**src/rtl/cpu_pkg.sv**
```systemverilog
// Shared types for the multi-cycle MIPS core: sequencer states, jump selection codes
// and the branch displacement helper.
package cpu_pkg;

    localparam logic [31:0] RESET_VECTOR_DEFAULT = 32'hBFC00000;

    typedef enum logic [1:0] {
        FETCH  = 2'b00,
        EXEC   = 2'b01,
        HALTED = 2'b10
    } pc_state_t;

    typedef enum logic [1:0] {
        JS_NONE = 2'b00,
        JS_ABS  = 2'b01,
        JS_PAGE = 2'b10,
        JS_REL  = 2'b11
    } jump_sel_t;

    // Word offset from the instruction becomes a signed byte displacement.
    function automatic logic [31:0] branch_disp(input logic [15:0] offset);
        return {{14{offset[15]}}, offset, 2'b00};
    endfunction

endpackage

```
**src/rtl/pc_sequencer_if.sv**
```systemverilog
// Bundle between the PC sequencer and the rest of the core (datapath and branch_control).
interface pc_sequencer_if;

    logic        stall;
    logic [1:0]  jump_addr_selection;
    logic [31:0] rs_data;
    logic [25:0] instr_index;
    logic [15:0] branch_offset;
    logic        state;
    logic [31:0] pc;
    logic [31:0] pc_plus8;
    logic        active;
    logic        fault;

    modport master (
        input  stall,
        input  jump_addr_selection,
        input  rs_data,
        input  instr_index,
        input  branch_offset,
        output state,
        output pc,
        output pc_plus8,
        output active,
        output fault
    );

    modport slave (
        output stall,
        output jump_addr_selection,
        output rs_data,
        output instr_index,
        output branch_offset,
        input  state,
        input  pc,
        input  pc_plus8,
        input  active,
        input  fault
    );

endinterface

```
**src/rtl/pc_target_calc.sv**
```systemverilog
// Combinational jump/branch target candidates for the instruction currently in EXEC.
module pc_target_calc
    import cpu_pkg::*;
(
    input  logic [31:0] pc_plus4,
    input  logic [31:0] rs_data,
    input  logic [25:0] instr_index,
    input  logic [15:0] branch_offset,
    output logic [31:0] cand_abs,
    output logic [31:0] cand_page,
    output logic [31:0] cand_rel
);

    assign cand_abs  = rs_data;
    assign cand_page = {pc_plus4[31:28], instr_index, 2'b00};
    assign cand_rel  = pc_plus4 + branch_disp(branch_offset);

endmodule

```
**src/rtl/pc_sequencer.sv**
```systemverilog
// Program counter and FETCH/EXEC sequencing; applies the branch_control selection
// after the delay slot and stops on halt (target 0) or a misaligned register jump.
module pc_sequencer
    import cpu_pkg::*;
#(
    parameter logic [31:0] RESET_VECTOR = RESET_VECTOR_DEFAULT
)(
    input  logic           clk,
    input  logic           reset,
    pc_sequencer_if.master bus
);

    pc_state_t   fsm;
    logic        state_q;
    logic [31:0] pc_q;
    logic        active_q;
    logic        fault_q;

    logic [31:0] cand_abs_q;
    logic [31:0] cand_page_q;
    logic [31:0] cand_rel_q;

    logic [31:0] pc_plus4;
    logic [31:0] cand_abs_d;
    logic [31:0] cand_page_d;
    logic [31:0] cand_rel_d;
    logic [31:0] next_pc;
    logic        misaligned;
    jump_sel_t   sel;

    assign pc_plus4 = pc_q + 32'd4;
    assign sel      = jump_sel_t'(bus.jump_addr_selection);

    pc_target_calc u_target_calc (
        .pc_plus4      (pc_plus4),
        .rs_data       (bus.rs_data),
        .instr_index   (bus.instr_index),
        .branch_offset (bus.branch_offset),
        .cand_abs      (cand_abs_d),
        .cand_page     (cand_page_d),
        .cand_rel      (cand_rel_d)
    );

    // The selection belongs to the previous instruction, so it picks among the
    // candidates latched from that instruction, not the ones being computed now.
    always_comb begin
        next_pc    = pc_plus4;
        misaligned = 1'b0;
        case (sel)
            JS_NONE: next_pc = pc_plus4;
            JS_ABS: begin
                next_pc    = cand_abs_q;
                misaligned = (cand_abs_q[1:0] != 2'b00);
            end
            JS_PAGE: next_pc = cand_page_q;
            JS_REL:  next_pc = cand_rel_q;
            default: next_pc = pc_plus4;
        endcase
    end

    always_ff @(posedge clk) begin
        if (reset) begin
            fsm         <= FETCH;
            state_q     <= 1'b0;
            pc_q        <= RESET_VECTOR;
            active_q    <= 1'b1;
            fault_q     <= 1'b0;
            cand_abs_q  <= 32'h0;
            cand_page_q <= 32'h0;
            cand_rel_q  <= 32'h0;
        end else begin
            case (fsm)
                FETCH: begin
                    fsm     <= EXEC;
                    state_q <= 1'b1;
                end
                EXEC: begin
                    if (!bus.stall) begin
                        cand_abs_q  <= cand_abs_d;
                        cand_page_q <= cand_page_d;
                        cand_rel_q  <= cand_rel_d;
                        state_q     <= 1'b0;
                        // A misaligned register jump wins over the halt check and keeps the delay-slot pc.
                        if (misaligned) begin
                            fsm      <= HALTED;
                            fault_q  <= 1'b1;
                            active_q <= 1'b0;
                        end else if (next_pc == 32'h0) begin
                            fsm      <= HALTED;
                            active_q <= 1'b0;
                            pc_q     <= 32'h0;
                        end else begin
                            fsm  <= FETCH;
                            pc_q <= next_pc;
                        end
                    end
                end
                HALTED: begin
                    fsm     <= HALTED;
                    state_q <= 1'b0;
                end
                default: begin
                    fsm     <= HALTED;
                    state_q <= 1'b0;
                end
            endcase
        end
    end

    assign bus.state    = state_q;
    assign bus.pc       = pc_q;
    assign bus.pc_plus8 = pc_q + 32'd8;
    assign bus.active   = active_q;
    assign bus.fault    = fault_q;

endmodule
```
**src/flat_wrapper.sv**
```systemverilog
// flat-port wrapper written by rule: the top's interface ports become plain ports
module pc_sequencer_flat import cpu_pkg::*;
#(
    parameter logic [31:0] RESET_VECTOR = RESET_VECTOR_DEFAULT
)
  (clk, reset, bus_stall, bus_jump_addr_selection, bus_rs_data, bus_instr_index, bus_branch_offset, bus_state, bus_pc, bus_pc_plus8, bus_active, bus_fault);
  pc_sequencer_if bus_i ();
  input  logic clk;
  input  logic reset;
  input wire logic [$bits(bus_i.stall)-1:0] bus_stall;
  input wire logic [$bits(bus_i.jump_addr_selection)-1:0] bus_jump_addr_selection;
  input wire logic [$bits(bus_i.rs_data)-1:0] bus_rs_data;
  input wire logic [$bits(bus_i.instr_index)-1:0] bus_instr_index;
  input wire logic [$bits(bus_i.branch_offset)-1:0] bus_branch_offset;
  output wire logic [$bits(bus_i.state)-1:0] bus_state;
  output wire logic [$bits(bus_i.pc)-1:0] bus_pc;
  output wire logic [$bits(bus_i.pc_plus8)-1:0] bus_pc_plus8;
  output wire logic [$bits(bus_i.active)-1:0] bus_active;
  output wire logic [$bits(bus_i.fault)-1:0] bus_fault;
  assign bus_i.stall = bus_stall;
  assign bus_i.jump_addr_selection = bus_jump_addr_selection;
  assign bus_i.rs_data = bus_rs_data;
  assign bus_i.instr_index = bus_instr_index;
  assign bus_i.branch_offset = bus_branch_offset;
  assign bus_state = bus_i.state;
  assign bus_pc = bus_i.pc;
  assign bus_pc_plus8 = bus_i.pc_plus8;
  assign bus_active = bus_i.active;
  assign bus_fault = bus_i.fault;
  pc_sequencer #(.RESET_VECTOR(RESET_VECTOR)) u_core (.clk(clk), .reset(reset), .bus(bus_i));
endmodule
```
**config.mk**
```make
export PLATFORM = asap7
export DESIGN_NAME = pc_sequencer_flat
export DESIGN_NICKNAME = d
export VERILOG_FILES = /design/src/rtl/cpu_pkg.sv /design/src/rtl/pc_sequencer_if.sv /design/src/rtl/pc_target_calc.sv /design/src/rtl/pc_sequencer.sv /design/src/flat_wrapper.sv
export SDC_FILE = /design/constraint.sdc
export NUM_CORES = 1
export LEC_CHECK = 0
export ABC_CLOCK_PERIOD_IN_PS = 760
export BUFFER_PORTS_ARGS = -buffer_cell BUFx4_ASAP7_75t_R
export CAP_MARGIN = 20
export CORE_ASPECT_RATIO = 1.5
export CORE_UTILIZATION = 45
export CORNER = BC
export CTS_CLUSTER_DIAMETER = 30
export DETAILED_ROUTE_END_ITERATION = 10
export PLACE_DENSITY = 0.72
export SLEW_MARGIN = 20
export SYNTH_ARGS = -nofsm -noshare
export SYNTH_HDL_FRONTEND = slang
export SYNTH_SLANG_ARGS = --single-unit
```
**constraint.sdc**
```tcl
# times in ps, capacitances in fF
create_clock -name clk -period 760 [get_ports clk]
set_clock_uncertainty 20 [all_clocks]
set_input_delay 76 -clock clk [delete_from_list [all_inputs] [get_ports clk]]
set_output_delay 76 -clock clk [all_outputs]
set_load 0.5 [all_outputs]
```
# After elaboration in Yosys (flattened, before gate mapping)
# Cells that the tools add are included.
# W data, S select, Z words.
[op_classes] n_addsub=3 eq_ne=5 mux=11 bitwise_logic=2 n_reduce_logical=9
[op_table] operator="$pmux W32 S4" count=1
[op_table] operator="$add A32 B3 Y32 const B" count=1
[op_table] operator="$add A32 B32 Y32" count=1
[op_table] operator="$add A32 B4 Y32 const B" count=1
[op_table] operator="$logic_not A32 Y1" count=1
[op_table] operator="$mux W32" count=1
[op_table] operator="$reduce_and A3 Y1" count=3
[op_table] operator="$mux W2" count=3
[op_table] operator="$eq A2 B1 Y1 const B" count=2
[op_table] operator="$eq A2 B2 Y1 const B" count=2
[op_table] operator="$logic_not A2 Y1" count=2
[op_table] operator="$mux W1" count=4
[op_table] operator="$pmux W2 S2" count=1
[op_table] operator="$reduce_bool A2 Y1" count=2
[op_table] operator="$ne A2 B2 Y1 const B" count=1
[op_table] operator="$not A1 Y1" count=2
[op_table] operator="$pmux W1 S2" count=1
[op_table] operator="$reduce_and A2 Y1" count=1
[totals] ff_bits=131 out_inout_bits=67

# Logic depth before layout (Yosys ltp)
# Gate-level depths: netlist of the first run.
[depth] word_depth=7 ltp_mapped=15 mapped_depth_nobuf=13

# Hierarchy
# From an unflattened synthesis of the first run, not the netlist that was laid out.
[hier_totals] cells_unflattened=1184 area_unflattened_um2=144.415
[modules_own_cells] module="pc_sequencer" instances=1 cells_per_inst=877 area_each_um2=112.456 seq_area_each_um2=38.491
[modules_own_cells] module="pc_target_calc" instances=1 cells_per_inst=307 area_each_um2=31.959 seq_area_each_um2=0.000

# Worst setup path after synthesis of the first run
# OpenSTA, ideal clock, no wires.
[synth_timing] path_type="register -> register" startpoint="reg u_core.pc_q[2], in the netlist u_core.bus.pc[2]" endpoint="reg u_core.cand_rel_q[31]" setup_time_ps=10.1 arrival_ps=388.8 t_required_ps=729.9 setup_slack_ps=341.1 path_stages_with_launch=16 n_path_buf=2 period_less_slack_ps=418.9 cell_sequence="DFFHQNx1 -> BUFx2 -> BUFx2 -> NAND2x1 -> FAx1 -> FAx1 -> INVx1 -> AND2x2 -> OR5x1 -> AO21x1 -> AO21x1 -> AO21x1 -> AO21x1 -> AO21x2 -> AO221x1 -> OA211x2"
[synth_via] elab_chain_cells=2
[synth_lines] element="from (decl)" line_no="pc_sequencer.sv:15" source="logic [31:0] pc_q;"
[synth_lines] element="from (signal assigned)" line_no="pc_sequencer.sv:94" source="pc_q <= next_pc;"
[synth_lines] element="$add A32 B3 Y32" line_no="pc_sequencer.sv:31" source="assign pc_plus4 = pc_q + 32'd4;"
[synth_lines] element="$add A32 B32 Y32" line_no="pc_target_calc.sv:16" source="assign cand_rel = pc_plus4 + branch_disp(branch_offset);"
[synth_lines] element="to (signal assigned)" line_no="pc_sequencer.sv:81" source="cand_rel_q <= cand_rel_d;"
[synth_lines] element="to (decl)" line_no="pc_sequencer.sv:21" source="logic [31:0] cand_rel_q;"
# Every way passes these cells.
# A chain may end at the register's enable or synchronous reset.

# Final worst setup path of the first run
[layout_timing] startpoint="reg u_core.pc_q[3], in the netlist u_core.bus.pc[3]" endpoint="out bus_pc_plus8[31]"
[layout_via] elab_chain_cells=1
[layout_lines] element="$add A32 B4 Y32" line_no="pc_sequencer.sv:112" source="assign bus.pc_plus8 = pc_q + 32'd8;"
[layout_lines] element="to (decl)" line_no="flat_wrapper.sv:17" source="output wire logic [$bits(bus_i.pc_plus8)-1:0] bus_pc_plus8;"
# Every way passes these cells.

==> flow_summary.yaml, run 1 <==
power:
  irDropWorstVdd_mv: 2.369
  pwr-share-clk: 0.435
  power_density_nw_per_um2: 5849
  seqPwrFrac: 0.317
  internal-power_w: 0.0007062
  p_sw_w: 0.0002632
  p_comb_frac: 0.248
  p_leak_nw: 112.5
  finalPower_w: 0.0009695
  swShare: 0.2715
worst_setup_path:
  worstReg2RegStart: "u_core.bus.pc[3]$_SDFFE_PP0P_"
  reg2regPathDepth: 10
  required_ps: 664
  end_kind: "output pin"
  worstPathMaxFanout: 25
  rrSetupSlack_ps: 277
  worstPathArrival_ps: 405
  start_kind: "register"
  reg2reg_to: "u_core.cand_rel_q[31]$_SDFFE_PP0P_"
  worstSetupPathType: "register to output pin"
sta:
  tightest_slew_ps: 221.2
  finalHoldViolations: 0
  relSlewSlack: 0.3087
  maxSlewViolCount: 0
  rsz0062_at_grt: "false"
  setup_tns_ps: 0
  fin_crit_sh: 0.6593
  fmax_mhz: 1996
  finalSetupViolCount: 0
  final.min_clock_period_ps: 501.0
clock_network:
  clk_pin_slew_worst_paths_ps: 12
  cts_setup_buffers: 0
  clock_path_buffers: 2
  ctsHtreeMaxLevel: 4
  ctsResizeCount: 0
  clock_sinks: 130
  cts_hold_buffers: 0
  cts-root-buf: "BUFx8"
  cts_made_buffers: 17
  cts_tree: "done"
  worstSkewPairLatency_ps: 61
global_routing:
  grt_overflow: 0
  gr-usage-m4: 0.02401
  gr-usage-m2: 0.2073
  grt_usage: 0.1155
  grt_first_pass_wirelength_mm: 5.708
  gr-usage-m3: 0.2826
  gr-max-usage-layer: "M3"
  grt_pass1_vias: 10460
  grt_max_degree: 154
floorplanning:
  core_area_um2: 313.8
  rows: 80
  io_pins: 146
  start_util: 0.4579
  die_w_um: 16.59
  die_area_um2: 396.2
  dieHeight_um: 23.88
cells_and_area:
  multi_input_area_um2: 94.89
  area_growth_pct: 15.36
  utilization: 0.5283
  final_cell_area_um2: 165.8
  seq_area_um2: 37.91
  fillers: 1670
  drive_above_1_share: 0.4475
  diodes: 0
  fin_nets: 1327
placement:
  dp_hpwl_mm: 2.906
  numPortBuffers: 145
  gp_congestion: 0.6010
  place_area_um2: 156.4
synthesis:
  ys_ff_latch: 130
  synth-async-reset-ratio: 0
  synth-main-ff-cell: "DFFHQNx1"
  yosysTopAreaCellShare: 0.2638
  netlist.top_cell.by_area: "DFFHQNx1"
  synth.most_common_cell: "DFFHQNx1"
  ys_top_cells_by_area: "DFFHQNx1, OA211x2, AO21x1"
  syn_nets: 1251
  syn_area_um2: 143.7
  ys_seq_area_frac: 0.2638
  ys.warnings.count: 1
  synth_area_per_cell_um2: 0.1228
  synth_common_cells: "DFFHQNx1, OA211x2, AO21x1"
  synthCells: 1170
  synth.distinct_cells: 44
hold_path:
  hold_start: "bus_instr_index[4]"
  holdPathStages: 2
  worst_hold_path_type: "primary input to register"
  min_to: "u_core.cand_page_q[6]$_SDFFE_PP0P_"
routing:
  ant_nets: 0
  wl_per_cell_um: 2.705
  drtPass1Iterations: 4
  remaining_drc_errors: 0
  vias: 11140
  via_per_inst: 7.857
  drtIter0Drc: 242
  routed_wl_mm: 3.835
outcome:
  outcome: "finished, final reports clean"
job:
  maxCapViolCount: 0
state kept, by name (all words and copies together), names as in the netlist:
name and flops:
u_core.bus.pc 32, u_core.cand_abs_q 32, u_core.cand_rel_q 32, u_core.cand_page_q 30, u_core.fsm 2, u_core.bus.active 1, u_core.bus.fault 1
metrics by stage:
stage	cells	setup WS [ps]	hold slack, ps
after global routing	1418	245.0	17.15
after detailed placement	1382	279.2	25.34
after floorplan	1170	341.1	21.63
after global placement	1382	282.6	24.39
after CTS	1413	257.3	13.46
final	1418	259.0	19.71
per-layer routing:
metal  wire, um  vias to the layer above
M2         1202                     6098
M1            -                     4310
M4          243                      132
M5          166                        0
M6            0                        0
M7            0                        -
M3         2222                      601
cell type report:
| class | count | area share |
|---|---|---|
| Multi-Input combinational cell | 858 | 0.5724 |
| Clock buffer | 25 | 0.04486 |
| Inverter | 86 | 0.02278 |
| Tap cell | 160 | 0.02815 |
| Clock inverter | 6 | 0.003606 |
| Sequential cell | 130 | 0.2287 |
| Timing Repair Buffer | 153 | 0.09948 |
power groups by stage:
stage / clock network [W] / registers, W / logic (W)
after floorplan: 0 / 0.000304 / 0.000194
after detailed placement: 0 / 0.000314 / 0.000237
after global routing: 0.000432 / 0.000308 / 0.000249
final: 0.000421 / 0.000308 / 0.000241
after CTS: 0.000424 / 0.000308 / 0.000237
after global placement: 0 / 0.000314 / 0.000236
kinds of logic after synthesis:
kind of cell / count (synthesis) / share of synthesized area
adders and majority gates: 9 / 0.009234
xor gates and xnor gates: 74 / 0.08290
AOI/OAI and AO/OA: 376 / 0.3115
buffers and inverters: 182 / 0.07620
and+or+nand+nor: 399 / 0.2563
DFF: 130 / 0.2638
cell usage in the layout, fill, tap and decap left out, drive strengths merged, types with 2 or more instances in the layout:
master	synthesis	final
AO21	115	115
OR5	7	7
DFFHQN	130	130
FA	2	2
NAND2	113	113
AO211	4	4
AO31	10	10
OA22	2	2
BUF	96	178
OR4	32	32
AOI211	19	19
AOI21	23	23
AND2	93	93
NOR3	9	9
AND5	9	9
AO22	5	5
OA222	4	4
OA31	4	4
OAI21	18	18
AND3	26	26
XOR2	19	19
MAJ	7	7
NOR2	27	27
OR3	33	33
AOI221	6	6
OA211	123	123
AOI22	4	4
AO32	6	6
XNOR2	55	55
OA21	21	21
INV	86	92
OR2	33	33
AO221	10	10
AND4	16	16
critical path, cell delays in order, from the launching register on:
cell      delay (ps)
DFFHQNx1          63
OR5x1            101
OR3x1             53
OR3x1             34
OR3x1             29
OR2x2             19
XNOR2x2           20
BUFx4             16
how the worst max path moves through the flow:
stage / startpoint / end / slack [ps] / cells after the start
6_report: u_core.bus.pc[3]$_SDFFE_PP0P_ / bus_pc_plus8[31] / 259 / 7
5_1_grt: u_core.bus.pc[3]$_SDFFE_PP0P_ / bus_pc_plus8[31] / 245 / 7
4_1_cts: u_core.bus.pc[3]$_SDFFE_PP0P_ / bus_pc_plus8[31] / 257 / 7
3_5_place_dp: bus_jump_addr_selection[1] / u_core.bus.active$_SDFFE_PP1P_ / 279 / 11
3_3_place_gp: bus_jump_addr_selection[1] / u_core.bus.active$_SDFFE_PP1P_ / 283 / 11
2_1_floorplan: u_core.bus.pc[2]$_SDFFE_PP0P_ / u_core.cand_rel_q[31]$_SDFFE_PP0P_ / 341 / 15
(Power assumes the default switching activity.)
==> run 2: changes to the inputs <==
ABC_AREA = 1   (was default)
ABC_CLOCK_PERIOD_IN_PS = 490   (was 760)
clock period = 490 ps   (was 760 ps; I/O delays follow)
==> flow_summary.yaml, run 2 <==
synthesis:
  ys_ff_latch: 130
  netlist.top_cell.by_area: "DFFHQNx1"
  syn_nets: 1406
  synth-compound-area-share: 0.3280
  synth_comb_area_leader: "compound AO/OA/AOI/OAI gates"
  syn_area_um2: 153.8
  ys_seq_area_frac: 0.2464
  ys.warnings.count: 1
  synth_area_per_cell_um2: 0.1161
  synth_simple_gate_area_frac: 0.2644
  synthAdderAreaFrac: 0.003507
  synth.distinct_cells: 39
  synth_common_cells: "INVx1, NAND2x1, NOR2x1"
  synth-async-reset-ratio: 0
  synthCells: 1325
  synth.most_common_cell: "INVx1"
  yosys.area_share.xor_xnor: 0.07242
  yosysTopAreaCellShare: 0.2464
  ys_top_cells_by_area: "DFFHQNx1, NAND2x1, OA21x2"
  synth-main-ff-cell: "DFFHQNx1"
sta:
  finalHoldViolations: 0
  finalSetupViolCount: 0
  maxSlewViolCount: 0
  final.min_clock_period_ps: 386.0
  relSlewSlack: 0.3128
  fin_crit_sh: 0.7878
  setup_tns_ps: 0
  fmax_mhz: 2590
  worst_slack_ps: 104.0
  tightest_slew_ps: 219.9
  rsz0062_at_grt: "false"
routing:
  vias: 12060
  via_per_inst: 7.005
  routed_wl_mm: 3.824
  wl_per_cell_um: 2.222
  drtIter0Drc: 207
  ant_nets: 0
  drtPass1Iterations: 4
  remaining_drc_errors: 0
cells_and_area:
  fillers: 1766
  area_growth_pct: 20.64
  layout_common_cells: "INVx1, NAND2x1, NOR2x1, BUFx4, OA21x2"
  drive_above_1_share: 0.3865
  utilization: 0.5496
  diodes: 0
  fin_nets: 1623
floorplanning:
  dieHeight_um: 24.64
  core_area_um2: 337.6
  io_pins: 146
  start_util: 0.4556
  die_w_um: 17.10
  rows: 83
  die_area_um2: 421.3
placement:
  numPortBuffers: 145
  place_ws_ps: 112.4
  dp_hpwl_mm: 2.997
  gp_congestion: 0.6054
power:
  irDropWorstVdd_mv: 3.179
  power_density_nw_per_um2: 8271
  p_leak_nw: 119.9
job:
  maxCapViolCount: 0
clock_network:
  clock_sinks: 130
  cts-root-buf: "BUFx8"
  cts_made_buffers: 17
  ctsHtreeMaxLevel: 4
  clk_pin_slew_worst_paths_ps: 10
  worstSkewPairLatency_ps: 64
  clock_path_buffers: 2
  cts_tree: "done"
  ctsResizeCount: 0
worst_setup_path:
  required_ps: 516
  worstPathMaxFanout: 10
  worstPathArrival_ps: 412
  worstSetupPathType: "register to register"
  end_kind: "register"
  start_kind: "register"
global_routing:
  grt_max_degree: 74
  grt_first_pass_wirelength_mm: 5.853
  grt_usage: 0.1108
  grt_pass1_vias: 11010
  grt_overflow: 0
hold_path:
  worst_hold_path_type: "primary input to register"
outcome:
  outcome: "finished, final reports clean"
run 2: cell types whose count changed in the layout (fill, tap and decap cells not counted), moves of 65 or more:
| cell | previous run | this run |
|---|---|---|
| NOR2x1 | 27 | 147 |
| BUFx2 | 0 | 113 |
| INVx1 | 85 | 165 |
| AOI21x1 | 23 | 109 |
| OA21x2 | 21 | 138 |
| OA211x2 | 123 | 17 |
| AND2x2 | 93 | 28 |
run 2: cells by family after synthesis:
| group | Yosys count |
|---|---|
| XOR/XNOR | 69 |
| adder cells (fa/ha/maj) | 3 |
| AND/OR/NAND/NOR | 421 |
| buffers and inverters | 246 |
| AO/OA/AOI/OAI | 456 |
| flip-flops | 130 |
run 2: worst max-delay path, cell delays in order (launching register included):
cell      delay, ps
DFFHQNx1         69
NOR2x2           23
NAND2x2          28
NOR2x2           33
NAND2x1          28
OAI21x1          19
NAND2x2          18
XOR2x2           31
NAND2x1          16
NOR2x1           15
NAND2x1          15
NOR3x1           17
NOR2x1           12
AOI21x1           8
AOI21x1          11
run 2: area by class of cell:
class                           count  area, um^2  area share
Timing Repair Buffer              267       23.84      0.1285
Clock inverter                      6      0.7727    0.004164
Multi-Input combinational cell    949       102.8      0.5539
Inverter                          177       7.917     0.04266
Sequential cell                   130       37.91      0.2043
Clock buffer                       26       7.509     0.04046
Tap cell                          166       4.841     0.02608
run 2: per-layer routing:
layer  global-route usage  part of all wire  vias up  routed length, um
M2                 0.2645              0.40     6560               1516
M1                      -                 -     4734                  -
M6                      0                 0        2                  0
M3                 0.2198              0.49      673               1867
M7                      0           0.00078        -                  3
M5                0.02893             0.026        2                100
M4                0.02655             0.088       85                336
run 2: stage by stage:
step	total power, W	cell area (um^2)	hold slack, ps	instances
global placement	0.0008675	169.1	15.02	1577
global route	0.001572	185.6	0.5206	1721
detailed placement	0.0008689	169.1	15.43	1577
CTS	0.001538	185.6	1.348	1721
finish	0.001535	185.6	3.590	1721
floorplan	0.0007890	153.8	14.23	1325
run 2: final timing paths:
path,start,to,slack (ps),depth (start not counted)
worst max-delay path,u_core.bus.pc[2]$_SDFFE_PP0P_,u_core.cand_rel_q[31]$_SDFFE_PP0P_,104,14
worst min-delay path,bus_rs_data[10],u_core.cand_abs_q[10]$_SDFFE_PP0P_,4,3
worst max register to register,u_core.bus.pc[2]$_SDFFE_PP0P_,u_core.cand_rel_q[31]$_SDFFE_PP0P_,104,14
worst min register to register,u_core.cand_rel_q[0]$_SDFFE_PP0P_,u_core.cand_rel_q[0]$_SDFFE_PP0P_,16,1
run 2: repair_timing:
| action | 4_1_cts | 5_1_grt |
|---|---|---|
| setup buffers | 0 | 0 |
| hold buffers | 112 | 0 |
| hold endpoints to repair | 60 | 0 |
run 2: where the power goes:
part           switching (W)  internal [W]  leakage (nW)  total (W)
sequential         0.0000250      0.000440          20.8   0.000465
clock               0.000207      0.000448          7.94   0.000655
combinational       0.000215      0.000200          91.1   0.000414
total               0.000447       0.00109           120    0.00153
==> run 3: changes to the inputs <==
ABC_CLOCK_PERIOD_IN_PS = 320   (was 490)
PLACE_DENSITY = 0.74   (was 0.72)
clock period = 320 ps   (was 490 ps; I/O delays follow)
==> flow_summary.yaml, run 3 (same netlist as run 2, synthesis figures left out) <==
outcome:
  outcome: "finished with violations"
  failed_checks: "setup timing"
placement:
  dp_hpwl_mm: 3.210
  gp_congestion: 0.6251
  numPortBuffers: 145
  place_area_um2: 185.0
  place_inst: 1750
cells_and_area:
  fillers: 1740
  diodes: 0
  mostFrequentLayoutCell: "BUFx3"
  final_cells: 2010
  multi_input_area_um2: 105.2
  drive_above_1_share: 0.5103
  layout_common_cells: "BUFx3, BUFx2, INVx1, NAND2x1, BUFx4"
  area_growth_pct: 39.03
  final_cell_area_um2: 213.9
  fin_nets: 1912
  seq_area_um2: 38.00
global_routing:
  grt_usage: 0.1213
  grt_pass1_vias: 12710
  gr-usage-m3: 0.2583
  gr-max-usage-layer: "M2"
  grt_max_degree: 61
  gr-usage-m2: 0.2687
  grt_overflow: 0
  gr-usage-m4: 0.02759
  grt_first_pass_wirelength_mm: 6.436
worst_setup_path:
  rrSetupSlack_ps: -10
  start_kind: "register"
  worstSetupPathType: "register to register"
  crit_chain: "NOR2x2 > NAND2x2 > BUFx6f > BUFx6f > NOR2x2 > INVx1 > NAND2x1 > XOR2x2 > NOR2x1 > NAND2x1 > NOR2x1 > OAI21x1 > NAND2x1 > AOI21x1 > INVx1 > NAND2x1 > AOI21x1"
  worstPathMaxFanout: 4
  cp_slowest_cell: "DFFHQNx2"
  cp.buffers_inverters: 4
  max_stage_delay_ps: 50
  required_ps: 356
  crit_family: "simple AND/OR/NAND/NOR gates"
  worstPathArrival_ps: 366
  critical_path.most_common_cell: "NAND2x1"
  end_kind: "register"
power:
  power_density_nw_per_um2: 11440
  p_comb_frac: 0.315
  p_sw_w: 0.0007562
  p_leak_nw: 150.6
  pwr-share-clk: 0.396
  seqPwrFrac: 0.288
  irDropWorstVdd_mv: 5.247
  swShare: 0.3091
  internal-power_w: 0.001690
sta:
  rsz0062_at_grt: "true"
  setup_tns_ps: -53.88
  tightest_slew_ps: 217.9
  final.min_clock_period_ps: 330.2
  maxSlewViolCount: 0
  fin_crit_sh: 1.032
  relSlewSlack: 0.3190
  finalSetupViolCount: 13
  fmax_mhz: 3028
  finalHoldViolations: 0
  worst_slack_ps: -10.21
clock_network:
  clk_pin_slew_worst_paths_ps: 10
  cts_made_buffers: 17
  cts_tree: "done"
  clock_path_buffers: 2
  clock_sinks: 130
  ctsHtreeMaxLevel: 4
  cts-root-buf: "BUFx8"
  worstSkewPairLatency_ps: 61
hold_path:
  worst_hold_path_type: "primary input to register"
floorplanning:
  rows: 83
  dieHeight_um: 24.64
  core_area_um2: 337.6
  die_w_um: 17.10
  die_area_um2: 421.3
  start_util: 0.4556
  io_pins: 146
routing:
  remaining_drc_errors: 0
  ant_nets: 0
  vias: 13500
  via_per_inst: 6.716
  routed_wl_mm: 4.234
  wl_per_cell_um: 2.106
  drtIter0Drc: 210
  drtPass1Iterations: 4
job:
  maxCapViolCount: 0
## run 3: cell types whose count changed in the layout (fill, tap and decap cells not counted), sizes merged
cell | previous run | this run
BUF | 293 | 575
CKINVDC | 1 | 4
INV | 182 | 184
NAND2 | 177 | 178
NOR2 | 162 | 163
## run 3: per-layer routing
metal / vias up / routed length [um]
M1: 5312 / -
M2: 7305 / 1483
M3: 780 / 2212
M4: 103 / 420
M5: 0 / 116
M6: 0 / 0
M7: - / 0
## run 3: through the flow
step,power (W),setup slack (ps),hold WS [ps],util
global placement,0.001399,-8.252,15.06,0.5479
detailed placement,0.001402,-13.32,16.07,0.5479
global route,0.002502,-12.90,1.763,0.6334
finish,0.002446,-10.21,4.549,0.6334
floorplan,0.001209,-1.995,14.23,-
CTS,0.002431,-5.332,0.2927,0.6232
## run 3: cell type report
class	count	share of cell area
multi-input cells	951	0.4919
inverters	177	0.03784
clock buffers	21	0.03054
flip-flops and latches	130	0.1777
clock inverters	11	0.009613
repair buffers	554	0.2298
well taps	166	0.02263
## run 3: what timing repair did
action                                  CTS  global route
endpoints found under the setup margin   25            24
endpoints found under the hold margin    65             0
gates cloned                              2             0
pin swaps                                45            64
resized for setup                        32            28
setup buffers                            21            24
hold buffers                            182             0
## run 3: power by group through the flow
stage	clock [W]	combinational, W	sequential [W]
3_3_place_gp	0	0.000678	0.000720
4_1_cts	0.000976	0.000750	0.000705
2_1_floorplan	0	0.000492	0.000716
6_report	0.000970	0.000771	0.000705
3_5_place_dp	0	0.000681	0.000721
5_1_grt	0.000997	0.000798	0.000707
## run 3: worst paths after layout
check | cells after the start | from | endpoint
max | 17 | u_core.bus.pc[5]$_SDFFE_PP0P_ | u_core.cand_rel_q[24]$_SDFFE_PP0P_
min reg2reg | 1 | u_core.cand_rel_q[1]$_SDFFE_PP0P_ | u_core.cand_rel_q[1]$_SDFFE_PP0P_
max reg2reg | 17 | u_core.bus.pc[5]$_SDFFE_PP0P_ | u_core.cand_rel_q[24]$_SDFFE_PP0P_
min | 4 | bus_branch_offset[8] | u_core.cand_rel_q[10]$_SDFFE_PP0P_
## run 3: worst register-to-register path, stage by stage (launching register included)
cell and delay, ps:
DFFHQNx2 50, NOR2x2 17, NAND2x2 18, BUFx6f 18, BUFx6f 12, NOR2x2 13
INVx1 15, NAND2x1 13, XOR2x2 31, NOR2x1 13, NAND2x1 11, NOR2x1 13
OAI21x1 20, NAND2x1 18, AOI21x1 17, INVx1 10, NAND2x1 10, AOI21x1 9
